===== src/rtl/vp_pkg.sv =====
// rtl/vp_pkg.sv - shared types for the value-predictor update scheduler
package vp_pkg;

   typedef enum logic [0:0] {
      CLEAR = 1'b0,
      RUN   = 1'b1
   } vp_state_e;

   localparam int VP_IDX_W  = 10;
   localparam int VP_DATA_W = 72;

   // Default-width view of one training update; the scheduler builds the same shape from its parameters.
   typedef struct packed {
      logic [VP_IDX_W-1:0]  idx;
      logic [VP_DATA_W-1:0] data;
   } vp_update_t;

endpackage


===== src/rtl/vp_update_fifo.sv =====
// rtl/vp_update_fifo.sv - multi-push, single-pop circular update buffer with flush
module vp_update_fifo #(
   parameter int P_LANES = 2,
   parameter int P_W     = 82,
   parameter int P_DEPTH = 8,
   parameter int P_OCC_W = $clog2(P_DEPTH) + 1
) (
   input  logic                   clk_i,
   input  logic                   rst_i,
   input  logic                   flush_i,
   input  logic [P_LANES-1:0]     push_i,
   input  logic [P_LANES*P_W-1:0] push_data_i,
   input  logic                   pop_i,
   output logic [P_W-1:0]         head_o,
   output logic [P_OCC_W-1:0]     occ_o
);

   localparam int AW = $clog2(P_DEPTH);

   logic [P_W-1:0]     mem_q [P_DEPTH];
   logic [AW-1:0]      wr_ptr_q, wr_ptr_d;
   logic [AW-1:0]      rd_ptr_q, rd_ptr_d;
   logic [P_OCC_W-1:0] occ_q, occ_d;
   logic [P_OCC_W-1:0] n_push;
   logic [AW-1:0]      slot [P_LANES];

   // Valid lanes are packed densely: each lane lands after the lower lanes that actually push.
   always_comb begin
      n_push = '0;
      for (int k = 0; k < P_LANES; k++) begin
         slot[k] = wr_ptr_q + n_push[AW-1:0];
         if (push_i[k]) begin
            n_push = n_push + P_OCC_W'(1);
         end
      end
      wr_ptr_d = wr_ptr_q + n_push[AW-1:0];
      rd_ptr_d = rd_ptr_q + AW'(pop_i);
      occ_d    = occ_q + n_push - P_OCC_W'(pop_i);
      if (flush_i) begin
         wr_ptr_d = '0;
         rd_ptr_d = '0;
         occ_d    = '0;
      end
   end

   always_ff @(posedge clk_i) begin
      if (rst_i) begin
         wr_ptr_q <= '0;
         rd_ptr_q <= '0;
         occ_q    <= '0;
      end else begin
         wr_ptr_q <= wr_ptr_d;
         rd_ptr_q <= rd_ptr_d;
         occ_q    <= occ_d;
         if (!flush_i) begin
            for (int k = 0; k < P_LANES; k++) begin
               if (push_i[k]) begin
                  mem_q[slot[k]] <= push_data_i[k*P_W +: P_W];
               end
            end
         end
      end
   end

   assign head_o = mem_q[rd_ptr_q];
   assign occ_o  = occ_q;

endmodule


===== src/rtl/vp_update_sched.sv =====
// rtl/vp_update_sched.sv - value-predictor table write-port scheduler: clear sequence and in-order update drain
module vp_update_sched
   import vp_pkg::*;
#(
   parameter int P_NUM_PRED   = 2,
   parameter int P_IDX_W      = 10,
   parameter int P_DATA_W     = 72,
   parameter int P_FIFO_DEPTH = 8
) (
   input  logic                           clk_i,
   input  logic                           rst_i,
   input  logic [P_NUM_PRED-1:0]          up_valid_i,
   output logic [P_NUM_PRED-1:0]          up_ready_o,
   input  logic [P_NUM_PRED*P_IDX_W-1:0]  up_idx_i,
   input  logic [P_NUM_PRED*P_DATA_W-1:0] up_data_i,
   input  logic                           clear_i,
   input  logic                           tbl_stall_i,
   output logic                           tbl_we_o,
   output logic [P_IDX_W-1:0]             tbl_idx_o,
   output logic [P_DATA_W-1:0]            tbl_data_o,
   output logic                           busy_o,
   output logic [$clog2(P_FIFO_DEPTH):0]  occ_o
);

   localparam int OCC_W = $clog2(P_FIFO_DEPTH) + 1;
   localparam int UPD_W = P_IDX_W + P_DATA_W;
   localparam logic [OCC_W-1:0]   DEPTH_C  = OCC_W'(P_FIFO_DEPTH);
   localparam logic [OCC_W-1:0]   LANES_C  = OCC_W'(P_NUM_PRED);
   localparam logic [P_IDX_W-1:0] LAST_IDX = '1;

   typedef struct packed {
      logic [P_IDX_W-1:0]  idx;
      logic [P_DATA_W-1:0] data;
   } upd_t;

   vp_state_e                   state_q, state_d;
   logic [P_IDX_W-1:0]          cnt_q, cnt_d;
   logic                        ready;
   logic                        pop;
   logic                        flush;
   logic [P_NUM_PRED-1:0]       push;
   logic [P_NUM_PRED*UPD_W-1:0] push_data;
   logic [UPD_W-1:0]            head_raw;
   upd_t                        head;
   logic [OCC_W-1:0]            occ;

   always_comb begin
      push_data = '0;
      for (int k = 0; k < P_NUM_PRED; k++) begin
         push_data[k*UPD_W +: UPD_W] = {up_idx_i[k*P_IDX_W +: P_IDX_W],
                                        up_data_i[k*P_DATA_W +: P_DATA_W]};
      end
   end

   assign head       = upd_t'(head_raw);
   assign up_ready_o = {P_NUM_PRED{ready}};
   assign push       = up_valid_i & up_ready_o & {P_NUM_PRED{!clear_i}};

   always_comb begin
      state_d    = state_q;
      cnt_d      = cnt_q;
      ready      = 1'b0;
      busy_o     = 1'b0;
      tbl_we_o   = 1'b0;
      tbl_idx_o  = '0;
      tbl_data_o = '0;
      pop        = 1'b0;
      flush      = 1'b0;
      case (state_q)
         CLEAR: begin
            busy_o    = 1'b1;
            tbl_we_o  = !tbl_stall_i;
            tbl_idx_o = cnt_q;
            if (clear_i) begin
               cnt_d = '0;
            end else if (!tbl_stall_i) begin
               cnt_d = cnt_q + P_IDX_W'(1);
               if (cnt_q == LAST_IDX) begin
                  state_d = RUN;
               end
            end
         end
         RUN: begin
            // Ready uses registered occupancy only, so a full buffer cannot overflow even if nothing pops.
            ready      = (DEPTH_C - occ) >= LANES_C;
            // A clear discards the head too, so it must not reach the table in that cycle.
            tbl_we_o   = (occ != '0) && !tbl_stall_i && !clear_i;
            tbl_idx_o  = head.idx;
            tbl_data_o = head.data;
            pop        = tbl_we_o;
            if (clear_i) begin
               flush   = 1'b1;
               state_d = CLEAR;
               cnt_d   = '0;
            end
         end
         default: state_d = CLEAR;
      endcase
   end

   always_ff @(posedge clk_i) begin
      if (rst_i) begin
         state_q <= CLEAR;
         cnt_q   <= '0;
      end else begin
         state_q <= state_d;
         cnt_q   <= cnt_d;
      end
   end

   vp_update_fifo #(
      .P_LANES (P_NUM_PRED),
      .P_W     (UPD_W),
      .P_DEPTH (P_FIFO_DEPTH),
      .P_OCC_W (OCC_W)
   ) u_fifo (
      .clk_i       (clk_i),
      .rst_i       (rst_i),
      .flush_i     (flush),
      .push_i      (push),
      .push_data_i (push_data),
      .pop_i       (pop),
      .head_o      (head_raw),
      .occ_o       (occ)
   );

   assign occ_o = occ;

endmodule

===== config.mk =====
export PLATFORM = asap7
export DESIGN_NAME = vp_update_sched
export DESIGN_NICKNAME = d
export VERILOG_FILES = /design/src/rtl/vp_pkg.sv /design/src/rtl/vp_update_fifo.sv /design/src/rtl/vp_update_sched.sv
export SDC_FILE = /design/constraint.sdc
export NUM_CORES = 1
export LEC_CHECK = 0
export ABC_AREA = 1
export BUFFER_PORTS_ARGS = -buffer_cell BUFx2_ASAP7_75t_R
export CORE_MARGIN = 2.5
export CORE_UTILIZATION = 40
export CORNER = BC
export CTS_CLUSTER_DIAMETER = 25
export DETAILED_ROUTE_END_ITERATION = 7
export MAX_ROUTING_LAYER = M5
export PLACE_DENSITY_LB_ADDON = 0.05
export SLEW_MARGIN = 20
export SYNTH_ARGS = -nofsm -noshare
export SYNTH_HDL_FRONTEND = slang
export SYNTH_SLANG_ARGS = --single-unit

===== constraint.sdc =====
# times in ps, capacitances in fF
create_clock -name clk_i -period 530 [get_ports clk_i]
set_clock_uncertainty 5 [all_clocks]
set_input_delay 26.5 -clock clk_i [delete_from_list [all_inputs] [get_ports clk_i]]
set_output_delay 26.5 -clock clk_i [all_outputs]
set_load 5 [all_outputs]

### Word level (Yosys, flattened, before mapping)

Memory sizes are Yosys's and may differ from the RTL's. A register that Yosys moved wholly into a read port is not among the register bits.
Index checks and enable logic that the tools add are counted.
W data, S select, Z words.

| operators by class | value |
|---|---|
| magnitude comparators | 1 |
| multiplexer cells | 28 |
| equal/unequal tests | 3 |
| $add $sub $neg | 8 |
| bitwise logic cells | 3 |
| reduce and logical (&&, ||, !) cells | 7 |

Operators with widths:

| operator | number |
|---|---|
| $mux W72 | 1 |
| $pmux W10 S2 | 2 |
| $mux W10 | 3 |
| $mux W1 | 18 |
| $add A10 B1 Y10 const B | 1 |
| $eq A10 B10 Y1 const B | 1 |
| $add A3 B1 Y3 | 2 |
| $add A4 B4 Y4 | 1 |
| $and A2 B2 Y2 | 2 |
| $ge A4 B2 Y1 const B | 1 |
| $mux W4 | 1 |
| $pmux W1 S2 | 2 |
| $reduce_bool A4 Y1 | 1 |
| $sub A4 B1 Y4 | 1 |
| $sub A4 B4 Y4 const A | 1 |
| $add A3 B3 Y3 | 1 |
| $mux W3 | 1 |
| $ne A3 B3 Y1 const B | 1 |
| $add A1 B1 Y2 const B | 1 |
| $logic_and A1 B1 Y1 | 2 |
| $logic_not A1 Y1 | 2 |
| $ne A2 B2 Y1 const B | 1 |
| $reduce_and A2 Y1 | 1 |
| $reduce_or A2 Y1 | 1 |
| $not A1 Y1 | 1 |

| storage, ports and cells | value |
|---|---|
| output and inout bits | 90 |
| memory bits (writable) | 656 |
| word-level logic and storage cells | 56 |
| memories kept | 1 |
| register bits after elaboration | 21 |

Memories:

| memory | words | width | read ports | clocked after Yosys merged registers in | write ports | RTL line | RTL |
|---|---|---|---|---|---|---|---|
| u_fifo.mem_q | 8 | 82 | 1 | 1 | 2 | vp_update_fifo.sv:20 | `logic [P_W-1:0] mem_q [P_DEPTH];` |

### Depth between registers and ports, before layout

Gate-level depths: netlist of run 1.

| logic depth | value |
|---|---|
| depth after elaboration | 10 |
| gate-level depth with buffers | 14 |

### By module

A second synthesis of run 1 with hierarchy kept.

| unflattened totals | value |
|---|---|
| cell total of the unflattened synthesis | 5,331 |
| area, all modules | 633.005 sq um |

Modules (own cells, without submodules):

| module | seq. area each (sq um) | cells each | area each (sq um) | instances |
|---|---|---|---|---|
| vp_update_fifo | 194.206 | 5,149 | 614.299 | 1 |
| vp_update_sched | 3.208 | 182 | 18.706 | 1 |

### Worst setup path after synthesis of run 1

Ideal clock, no wire load.

| timing path | value |
|---|---|
| path type | register to register |
| start point | register state_q |
| end point | memory u_fifo.mem_q[0][10] |
| data arrival time | 270.8 ps |
| setup slack | 238.8 ps |
| clock period less this slack | 291.2 ps |
| path buffers | 1 |
| cell stages (with the launch flop) | 12 |
| cell sequence | DFFHQNx1 INVx1 OAI21x1 NOR3x2 NAND2x1 XOR2x2 INVx3 OAI21x1 NOR2x2 BUFx6f AOI21x1 NAND2x1 |

RTL lines:

| element | RTL line | RTL |
|---|---|---|
| from (decl) | vp_update_sched.sv:36 | `vp_state_e state_q, state_d;` |
| from (signal assigned) | vp_update_sched.sv:106 | `state_q <= state_d;` |
| to (decl) | vp_update_fifo.sv:20 |  |

==> metrics.md, run 1 <==
| Metric | Value |
|---|---|
| Result of the run | `finished, final reports clean` |
| HPWL reported at the end of detailed placement | `11.0 mm` |
| Initial cell density of the core | `40.4%` |
| Endpoints failing hold | `0` |
| Worst setup SP type | `flop` |
| Mapped Nets | `5,450` |
| Drt first-iter violations | `451` |
| Post-Route WL | `18.2 mm` |
| Power density of the placed cells | `5200 nW/um^2` |
| Warning count from the yosys run | `1` |
| Maximum vdd drop | `2.51 mV` |
| Area after DPL | `628 sq um` |
| Final cell area excluding filler cells | `734 sq um` |
| Drc violations | `0` |
| Final antenna diode count | `0` |
| Leakage component of the power | `0.536 uW` |
| Final setup viols | `0` |
| Number of clock sinks | `677` |
| Worst Setup End Kind | `flop` |
| Insertion delay of the later-clocked pin in the worst-skew pair | `78 ps` |
| Max-slew headroom at the worst pin | `11.6%` |
| Slew @ Worst Pin | `283 ps` |
| Post-route insts no fill | `6,809` |
| Post-route minimum period | `428 ps` |
| Highest-count cells in the layout ignoring fill and taps | `1,456 x BUFx2, 841 x NAND2x1, 816 x AO21x1` |
| Leading cell type in the layout, fill and taps excluded | `BUFx2` |
| Overall Global Routing Usage | `14.0%` |
| Count of max-cap constraint violations | `0` |
| First-pass GRT wire length | `27.1 mm` |
| Die Wd | `44.5 um` |
| Number of buffers inserted during clock tree synthesis | `41` |
| Vias per inst | `7.13` |
| Sequential cell area fraction in the yosys report | `31.6%` |
| Fraction of layout cells with a size suffix above 1 | `31.6%` |
| # nets final | `6,588` |
| Routed length per placed instance | `2.68 um` |
| Io pins | `260` |
| Post-cts sizing count | `0` |
| CTS H-Tree Depth | `2` |
| Die H | `44.5 um` |
| Cell area after technology mapping | `625 sq um` |
| Via Count | `48,600` |
| Number of unique standard cell types used by synthesis | `30` |
| Maximum number of pins on one net before global-route repair | `138` |
| Routability-driven placement congestion ratio | `0.585` |
| Prevailing post-synth register cell | `DFFHQNx1` |
| Placed cell count | `5,538` |
| Root cell of the clock tree | `BUFx8` |
| Peak Freq | `2.34 GHz` |
| Area of the die | `1980 sq um` |
| Required time of the critical path | `595 ps` |
| Post-synth ARST share | `0%` |
| Longest Clk Path Bufs | `3` |
| Initial DRT Pass Iterations | `4` |
| Total of buffers placed on input and output ports | `259` |
| Buffers inserted during post-CTS setup optimization | `0` |
| Clock Pin Slew Worst Setup and Hold Paths | `13 ps` |
| Residual overflow from global routing | `0` |
| Synth-to-Final Area Change | `17.4%` |
| FF+latch count, synth | `677` |
| Slew Limit Fails | `0` |
| Total Power | `3810 uW` |
| Peak fanout along the critical path | `32` |
| Mapped Cells | `5,278` |
| Fraction of the cycle the final worst path needs | `80.8%` |
| Mean cell area of the mapped netlist | `0.118 sq um` |
| Number of global-route vias before repair | `45,700` |
| Cell row count | `145` |
| Number of nets with antenna violations after routing | `0` |
| CTS tree | `built` |
| Startpoint-to-endpoint class of the critical path | `flop to flop` |
| Floorplan core area | `1550 sq um` |
| Critical path data arrival time | `494 ps` |
| Class of the tightest hold or removal check | `primary input to flop` |
| Unrepaired setup endpoints after global routing | `no` |
| Setup tns final | `0 ps` |
[area by class of cell]
cell class	instances	area, sq um
tap	363	10.6
timing repair buffer	1568	121
inverter	619	27.3
fill	8615	812
clock buffer	66	15.9
sequential	677	198
clock inverter	7	0.612
multi-input combinational	3509	361
[Yosys cell counts, types with 2 or more instances]
master    count  area [sq um]
NAND2x1     841          73.6
AO21x1      818          71.6
AOI21x1     740          86.3
DFFHQNx1    677           197
INVx1       614          26.9
BUFx2       364          26.5
AND2x2      347          30.4
NOR2x1      188          16.4
NAND3x1     171          27.4
OAI21x1     171          19.9
NOR3x1      166          26.6
BUFx3        56          4.90
BUFx6f       45          6.56
AND3x1       28          2.45
OAI22x1      10          1.46
BUFx12f       8          2.10
OR4x1         6         0.612
NOR2x2        5         0.729
XOR2x2        5         0.802
OA21x2        4         0.408
INVx2         3         0.175
FAx1          2         0.408
INVx3         2         0.146
[report_power, final]
| group | switching (uW) | leakage, uW | internal, uW |
|---|---|---|---|
| Clock | 758 | 0.0159 | 830 |
| Combinational | 154 | 0.415 | 128 |
| Sequential | 7.42 | 0.105 | 1940 |
| Total | 920 | 0.536 | 2890 |
[per-layer routing]
layer  GRT usage [%]  up-vias  wire length, um  part of all wire (%)
M1                 -    19200                -                     -
M2              26.2    27500             7980                    44
M3              22.2     1641             8790                    48
M4              2.05      245             1100                   6.0
M5              1.63        0              363                   2.0
M6                 -        0                0                     0
M7                 -        -                0                     0
[worst max-delay path, cell delays in order, from the launching register on]
cell and delay (ps):
DFFHQNx3 48, INVx1 9, BUFx3 27, OAI21x1 28, NOR3x2 27, NAND2x1 11, XOR2x2 38, INVx3 15
NAND3x2 38, INVx3 51, BUFx6f 43, AOI21x1 15, BUFx2 16, NAND2x1 5, BUFx2 13
[repair_timing]
action | 4_1_cts | 5_1_grt
endpoints found under the hold margin | 677 | 89
hold buffers | 1124 | 66
setup endpoints to repair | 0 | 0
[cell families (layout without fill, tap and decap cells)]
kind of cell | count (synthesis) | in the layout | synth area share, %
AO/OA/AOI/OAI | 1745 | 1745 | 28.8
XOR/XNOR | 5 | 5 | 0.128
adder cells (fa/ha/maj) | 2 | 2 | 0.0653
buffers and inverters | 1092 | 2260 | 10.8
flip-flops | 677 | 677 | 31.6
AND/OR/NAND/NOR | 1757 | 1757 | 28.7
[sequential cells by signal, summed over array words and instances (netlist names)]
| register | cells |
|---|---|
| u_fifo.mem_q | 656 |
| u_fifo.wr_ptr_q | 3 |
| cnt_q | 10 |
| u_fifo.occ_o | 4 |
| u_fifo.rd_ptr_q | 3 |
| state_q | 1 |
[stage by stage]
stage	util [%]	setup WS, ps	hold slack, ps
global placement	40.6	129	29.0
CTS	47.0	106	-36.7
detailed placement	40.6	130	29.4
finish	47.5	102	4.04
global route	47.5	82.6	0.656
floorplan	-	239	28.4
[worst paths after layout]
| check | from | slack, ps | endpoint | depth (start not counted) |
|---|---|---|---|---|
| max | state_q | 102 | u_fifo.mem_q[5][45] | 14 |
| min | tbl_stall_i | 4 | cnt_q[1] | 5 |
| max reg2reg | state_q | 102 | u_fifo.mem_q[5][45] | 14 |
| min reg2reg | u_fifo.mem_q[7][35] | 29 | u_fifo.mem_q[7][35] | 1 |
No activity file was read; power rests on OpenSTA's default activity.
==> inputs of run 2 (changes only) <==
ABC_AREA = 0   (was 1)
clock period = 390 ps   (was 530 ps; I/O delays follow)
==> metrics.md, run 2 <==
| Metric | Value |
|---|---|
| HPWL reported at the end of detailed placement | `9.77 mm (-11%)` |
| Leakage component of the power | `0.425 uW (-21%)` |
| Area of the die | `1630 sq um (-18%)` |
| Combinational cell fraction of total power | `5.6% (-1.8 points)` |
| Area after DPL | `508 sq um (-19%)` |
| Leading cell type in the layout, fill and taps excluded | `BUFx2` |
| Area share of the leading cell type in the synthesized netlist | `39.5% (+7.9 points)` |
| Mapped Cells | `3,967 (-25%)` |
| Peak Freq | `2.67 GHz` |
| Number of global-route vias before repair | `39,000 (-15%)` |
| Worst R2R End | `u_fifo.mem_q[4][48]` |
| Worst Setup End Kind | `primary output` |
| Post-Route WL | `17.7 mm (-2.7%)` |
| Longest Clk Path Bufs | `3 (unchanged)` |
| Result of the run | `finished, final reports clean` |
| Vias per inst | `8.87 (+24%)` |
| Flip-flop count of the largest register after layout | `656 (unchanged)` |
| Number of clock sinks | `677 (unchanged)` |
| Fraction of the cycle the final worst path needs | `96.1%` |
| Residual overflow from global routing | `0 (unchanged)` |
| Total Power | `5160 uW (+35%)` |
| Launch instance of the worst min-delay path | `up_data_i[71]` |
| Final setup viols | `0 (unchanged)` |
| Die Wd | `40.4 um (-9.4%)` |
| Cell type with the highest aggregate area in the netlist | `DFFHQNx1` |
| CTS tree | `built` |
| Highest-count cells in the layout ignoring fill and taps | `1,064 x BUFx2, 674 x DFFHQNx1, 512 x INVx1` |
| Root cell of the clock tree | `BUFx8` |
| Sequential cell area fraction in the yosys report | `39.5% (+7.9 points)` |
| Total of buffers placed on input and output ports | `259 (unchanged)` |
| Multi-input logic area | `248 sq um (-31%)` |
| Slew @ Worst Pin | `199 ps (-83.9 ps)` |
| List of most frequent post-synthesis cells | `677 x DFFHQNx1, 516 x INVx1, 494 x AO32x1, 340 x NAND2x1, 337 x BUFx2` |
| Initial cell density of the core | `40.3% (-0.099 points)` |
| Cell types occupying the most area after synthesis | `DFFHQNx1 39%, AO32x1 12%, OA211x2 7.7%` |
| Seq pwr share | `51.3% (+0.3 points)` |
| Peak fanout along the critical path | `42 (+31%)` |
| Cell count of the worst hold path | `6 (+1)` |
| Die H | `40.4 um (-9.4%)` |
| Max-slew headroom at the worst pin | `37.8% (+26 points)` |
| Drt first-iter violations | `1,416 (+210%)` |
| Placed cell count | `4,242 (-23%)` |
| Drc violations | `0 (unchanged)` |
| Worst r2r src | `u_fifo.occ_o[1]` |
| Crit-path leading delay family | `buffers and inverters` |
| Number of unique standard cell types used by synthesis | `35 (+17%)` |
| Class of the tightest hold or removal check | `primary input to flop` |
| Maximum vdd drop | `4.04 mV (+61%)` |
| Worst hold endpoint | `u_fifo.mem_q[6][71]` |
| Total internal power | `4010 uW (+39%)` |
| Via Count | `45,300 (-6.7%)` |
| Floorplan core area | `1240 sq um (-20%)` |
| Depth of the worst register-to-register path | `7 (-7)` |
| Cell row count | `130 (-10%)` |
| Total of fill cells in the finished design | `6,740 (-22%)` |
| Clock Pin Slew Worst Setup and Hold Paths | `19 ps (+5 ps)` |
| Area taken by flip-flops and latches | `197 sq um (about the same)` |
| First-pass GRT wire length | `25.1 mm (-7.3%)` |
| Post-synth ARST share | `0% (unchanged)` |
| Prevailing post-synth register cell | `DFFHQNx1` |
| Post-route insts no fill | `5,112 (-25%)` |
| CTS H-Tree Depth | `2 (unchanged)` |
| Maximum number of pins on one net before global-route repair | `89 (-36%)` |
| Number of buffers inserted during clock tree synthesis | `39 (-4.9%)` |
| Synth-to-Final Area Change | `16.8%` |
| Number of buffers and inverters on the critical path | `3 (-4)` |
| Critical path data arrival time | `350 ps (-143 ps)` |
| Chain of cells forming the critical path | `INVx4, BUFx6f, OA211x2, OR3x1, AND3x1, BUFx2` |
| Net Sw Power | `1140 uW (+24%)` |
| Mean cell area of the mapped netlist | `0.126 sq um (+6.5%)` |
| Cell with the most instances after synthesis | `DFFHQNx1` |
| Number of nets with antenna violations after routing | `0 (unchanged)` |
| Startpoint-to-endpoint class of the critical path | `flop to primary output` |
| Worst setup SP type | `flop` |
| Power density of the placed cells | `8830 nW/um^2 (+70%)` |
| Final cell area excluding filler cells | `584 sq um (-20%)` |
| # nets final | `4,928 (-25%)` |
| Unrepaired setup endpoints after global routing | `no` |
| Io pins | `260 (unchanged)` |
| Routability-driven placement congestion ratio | `0.594 (+1.5%)` |
| Fraction of power spent switching nets | `22.2% (-1.9 points)` |
| Setup slack, reg-to-reg | `49 ps (-53 ps)` |
| Cell area after technology mapping | `500 sq um (-20%)` |
| Mapped Nets | `4,139 (-24%)` |
| Fraction of layout cells with a size suffix above 1 | `40.6% (+9.0 points)` |
| Minimum hold slack | `9.20 ps (+5.16 ps)` |
| FF+latch count, synth | `677 (unchanged)` |
| Post-route minimum period | `375 ps` |
| Slowest stage cell on the critical path | `DFFHQNx3` |
| Maximum single-stage delay on the critical path | `70 ps (+19 ps)` |
| Final antenna diode count | `0 (unchanged)` |
| Initial DRT Pass Iterations | `5 (+1)` |
| Routed length per placed instance | `3.47 um (+30%)` |
| Endpoints failing hold | `0 (unchanged)` |
| Setup tns final | `0 ps (unchanged)` |
| Count of max-cap constraint violations | `0 (unchanged)` |
| Required time of the critical path | `366 ps (-230 ps)` |
| Clock group share of total power | `43.1% (+1.5 points)` |
| Warning count from the yosys run | `1 (unchanged)` |
| Slew Limit Fails | `0 (unchanged)` |
| Overall Global Routing Usage | `16.2% (+2.2 points)` |
| Insertion delay of the later-clocked pin in the worst-skew pair | `77 ps (-2 ps)` |
| Levels on crit path | `6 (-8)` |
-- run 2: changes by cell type after synthesis, moves of 320 or more --
cell     change
NAND2x1    -501
AO21x2     +320
AOI21x1    -729
OA211x2    +327
AO21x1     -631
AND2x2     -328
AO32x1     +494
-- run 2: final cells by class --
cell class	count	area share (%)
Tap cell	326	1.63
Clock inverter	2	0.0250
Timing Repair Buffer	1156	15.3
Inverter	518	3.91
Multi-Input combinational cell	2364	42.4
Sequential cell	677	33.8
Clock buffer	69	2.94
-- run 2: how the worst max path moves through the flow --
stage	start	end	slack (ps)
floorplan	state_q	u_fifo.occ_o[2]	110
global placement	u_fifo.occ_o[2]	u_fifo.mem_q[6][40]	78
detailed placement	u_fifo.occ_o[2]	u_fifo.mem_q[6][40]	76
CTS	u_fifo.rd_ptr_q[1]	tbl_data_o[34]	4
global route	u_fifo.rd_ptr_q[1]	tbl_data_o[34]	2
finish	u_fifo.rd_ptr_q[1]	tbl_data_o[34]	15
-- run 2: per-layer routing --
layer	vias up	GRT usage [%]	wire length, um
M7	-	-	0
M5	0	1.82	421
M2	25500	30.5	6920
M4	308	2.95	2020
M1	16100	-	-
M6	0	-	0
M3	3440	25.1	8390
-- run 2: cell families after synthesis --
| group | count (synthesis) | synth area share (%) |
|---|---|---|
| xor gates and xnor gates | 13 | 0.423 |
| and+or+nand+nor | 837 | 14.7 |
| AOI/OAI and AO/OA | 1511 | 34.2 |
| adders and majority gates | 3 | 0.108 |
| DFF | 677 | 39.5 |
| buffers and inverters | 926 | 11.1 |
-- run 2: repair_timing --
| action | CTS | global route |
|---|---|---|
| setup buffers | 0 | 1 |
| hold endpoints to repair | 677 | 0 |
| setup endpoints to repair | 15 | 45 |
| hold buffers | 797 | 0 |
| cloned | 0 | 0 |
| gates resized for setup | 1 | 0 |
-- run 2: metrics by stage --
step,utilization [%],setup slack [ps]
2_1_floorplan,-,110
3_3_place_gp,41.0,78.4
3_5_place_dp,41.0,75.9
4_1_cts,47.1,3.60
5_1_grt,47.1,2.40
6_report,47.1,15.3
-- run 2: power groups by stage --
stage                     Combinational [uW]  Clock, uW  Sequential, uW
after global placement                   157          0            2740
after CTS                                285       2230            2650
after detailed placement                 156          0            2740
after global routing                     299       2300            2640
final                                    289       2220            2650
after floorplan                         44.7          0            2740
-- run 2: worst reg2reg max path: stages, from the launching register on --
cell and delay (ps):
DFFHQNx1 49, NAND2x1 19, OR3x1 34, AND4x2 38
XNOR2x2 52, BUFx6f 34, AO32x1 89, AO21x2 18
==> inputs of run 3 (changes only) <==
PLACE_DENSITY = 0.67   (was not set)
PLACE_DENSITY_LB_ADDON = not set   (was 0.05)
==> metrics.md, run 3 (same netlist as run 2, synthesis figures left out) <==
| Metric | Value |
|---|---|
| Initial DRT Pass Iterations | `5 (unchanged)` |
| Highest-count cells in the layout ignoring fill and taps | `1,027 x BUFx2, 674 x DFFHQNx1, 512 x INVx1` |
| Longest Clk Path Bufs | `3 (unchanged)` |
| Die Wd | `40.4 um (unchanged)` |
| Drc violations | `0 (unchanged)` |
| Drt first-iter violations | `1,680 (+19%)` |
| Worst setup SP type | `flop` |
| Routability-driven placement congestion ratio | `0.611 (+2.9%)` |
| Final setup slack of the worst path | `-63.2 ps (-78.5 ps)` |
| Critical path data arrival time | `519 ps (+169 ps)` |
| Io pins | `260 (unchanged)` |
| Number of clock sinks | `677 (unchanged)` |
| Slew @ Worst Pin | `451 ps (+252 ps)` |
| Worst r2r src | `u_fifo.occ_o[2]` |
| Initial cell density of the core | `40.3% (unchanged)` |
| Insertion delay of the later-clocked pin in the worst-skew pair | `78 ps (+2 ps)` |
| Count of max-cap constraint violations | `0 (unchanged)` |
| Residual overflow from global routing | `0 (unchanged)` |
| Worst R2R End | `u_fifo.mem_q[1][41]` |
| Final setup viols | `65 (+65)` |
| Power density of the placed cells | `8740 nW/um^2 (-1.0%)` |
| Final antenna diode count | `0 (unchanged)` |
| Cell row count | `130 (unchanged)` |
| Post-route minimum period | `453 ps (+78.5 ps)` |
| Number of buffers inserted during clock tree synthesis | `37 (-5.1%)` |
| Startpoint-to-endpoint class of the critical path | `flop to flop` |
| Total of buffers placed on input and output ports | `259 (unchanged)` |
| Peak fanout along the critical path | `110 (+160%)` |
| Depth of the worst register-to-register path | `8 (+1)` |
| Worst Setup End Kind | `flop` |
| Maximum number of pins on one net before global-route repair | `111 (+25%)` |
| Endpoints failing hold | `0 (unchanged)` |
| HPWL reported at the end of detailed placement | `8.97 mm (-8.2%)` |
| Die H | `40.4 um (unchanged)` |
| Vias per inst | `8.86 (about the same)` |
| Max-slew headroom at the worst pin | `-41.0% (-79 points)` |
| Root cell of the clock tree | `BUFx8` |
| CTS H-Tree Depth | `2 (unchanged)` |
| Synth-to-Final Area Change | `16.0%` |
| Minimum setup slack after placement | `64.9 ps (-11.0 ps)` |
| Fraction of the cycle the final worst path needs | `116% (+20 points)` |
| Leakage component of the power | `0.421 uW (-0.84%)` |
| Failing checks | `max-slew violations, negative setup slack` |
| Total Power | `5070 uW (-1.7%)` |
| Peak Freq | `2.21 GHz (-17%)` |
| Leading cell type in the layout, fill and taps excluded | `BUFx2` |
| Slew Limit Fails | `66 (+66)` |
| First-pass GRT wire length | `23.6 mm (-6.1%)` |
| Flip-flop count of the largest register after layout | `656 (unchanged)` |
| Launch instance of the worst min-delay path | `up_data_i[41]` |
| Clock Pin Slew Worst Setup and Hold Paths | `21 ps (+2 ps)` |
| Floorplan core area | `1240 sq um (unchanged)` |
| Overall Global Routing Usage | `15.0% (-1.3 points)` |
| Routed length per placed instance | `3.23 um (-6.8%)` |
| Fraction of layout cells with a size suffix above 1 | `40.1% (-0.50 points)` |
| Setup slack, reg-to-reg | `-63 ps (-112 ps)` |
| Setup tns final | `-2189 ps (-2189 ps)` |
| Required time of the critical path | `456 ps (+90 ps)` |
| Maximum vdd drop | `4.60 mV (+14%)` |
| Result of the run | `finished with violations` |
| # nets final | `4,890 (-0.77%)` |
| Area of the die | `1630 sq um (unchanged)` |
| Worst hold endpoint | `u_fifo.mem_q[2][41]` |
| Via Count | `44,900 (-0.88%)` |
| Post-Route WL | `16.4 mm (-7.5%)` |
| Class of the tightest hold or removal check | `primary input to flop` |
| CTS tree | `built` |
| Number of global-route vias before repair | `38,700 (-0.78%)` |
| Unrepaired setup endpoints after global routing | `no` |
| Cell count of the worst hold path | `6 (unchanged)` |
| Number of nets with antenna violations after routing | `0 (unchanged)` |
==> run 3: cell count changes in the layout (fill, tap and decap cells not counted), moves of 2 or more <==
cell     previous run  this run
BUFx10              0         2
BUFx12             13         6
BUFx2            1064      1027
BUFx6f             49        33
BUFx24              2         5
INVx5               0         2
BUFx3              49        63
BUFx16f            37        35
==> run 3: critical path, cell delays in order, from the launching register on <==
cell and delay, ps:
DFFHQNx1 52, OR2x2 22, OR3x1 31, AND4x2 36, XNOR2x2 33, BUFx6f 24
AO32x1 69, BUFx2 16, AO21x2 17
==> run 3: per-stage QoR <==
step                      util, %  hold slack [ps]  cell area, sq um  cells
after floorplan                 -             10.3               500   3967
after global placement       40.9             31.0               507   4236
after detailed placement     40.9             30.8               507   4236
after CTS                    46.7            0.272               579   5068
after global routing         46.8             2.14               580   5072
final                        46.8             5.59               580   5072
==> run 3: area by class of cell <==
cell class,instances,area [sq um]
clock buffers,61,16.0
clock inverters,6,0.583
fillers,6242,660
inverters,518,22.8
multi-input cells,2364,248
flip-flops and latches,677,197
well taps,326,9.51
repair buffers,1120,85.8
==> run 3: worst max-delay path by stage <==
stage               slack (ps)               start                   to  cells after the start
floorplan                  110             state_q      u_fifo.occ_o[2]                     10
global placement            67     u_fifo.occ_o[2]  u_fifo.mem_q[1][41]                      7
detailed placement          65     u_fifo.occ_o[2]  u_fifo.mem_q[1][36]                      7
CTS                          5  u_fifo.rd_ptr_q[0]         tbl_idx_o[1]                      8
global route               0.2  u_fifo.rd_ptr_q[1]         tbl_idx_o[1]                      7
finish                     -63     u_fifo.occ_o[2]  u_fifo.mem_q[1][41]                      8
==> run 3: routing by layer <==
layer	track usage [%]	wire length (um)
M2	27.3	5570
M3	22.9	7610
M4	3.76	2790
M5	1.86	436
M6	-	0
M7	-	0
==> run 3: where the power goes <==
group          switching (uW)  internal, uW
Clock                     985          1160
Sequential               8.98          2640
Combinational             132           147
==> run 3: what timing repair did <==
action                                  4_1_cts  5_1_grt
endpoints found under the setup margin       23       18
setup buffers                                 3        3
hold endpoints to repair                    677        0
pin swaps                                     4        4
resized for setup                             0        8
hold buffers                                762        0
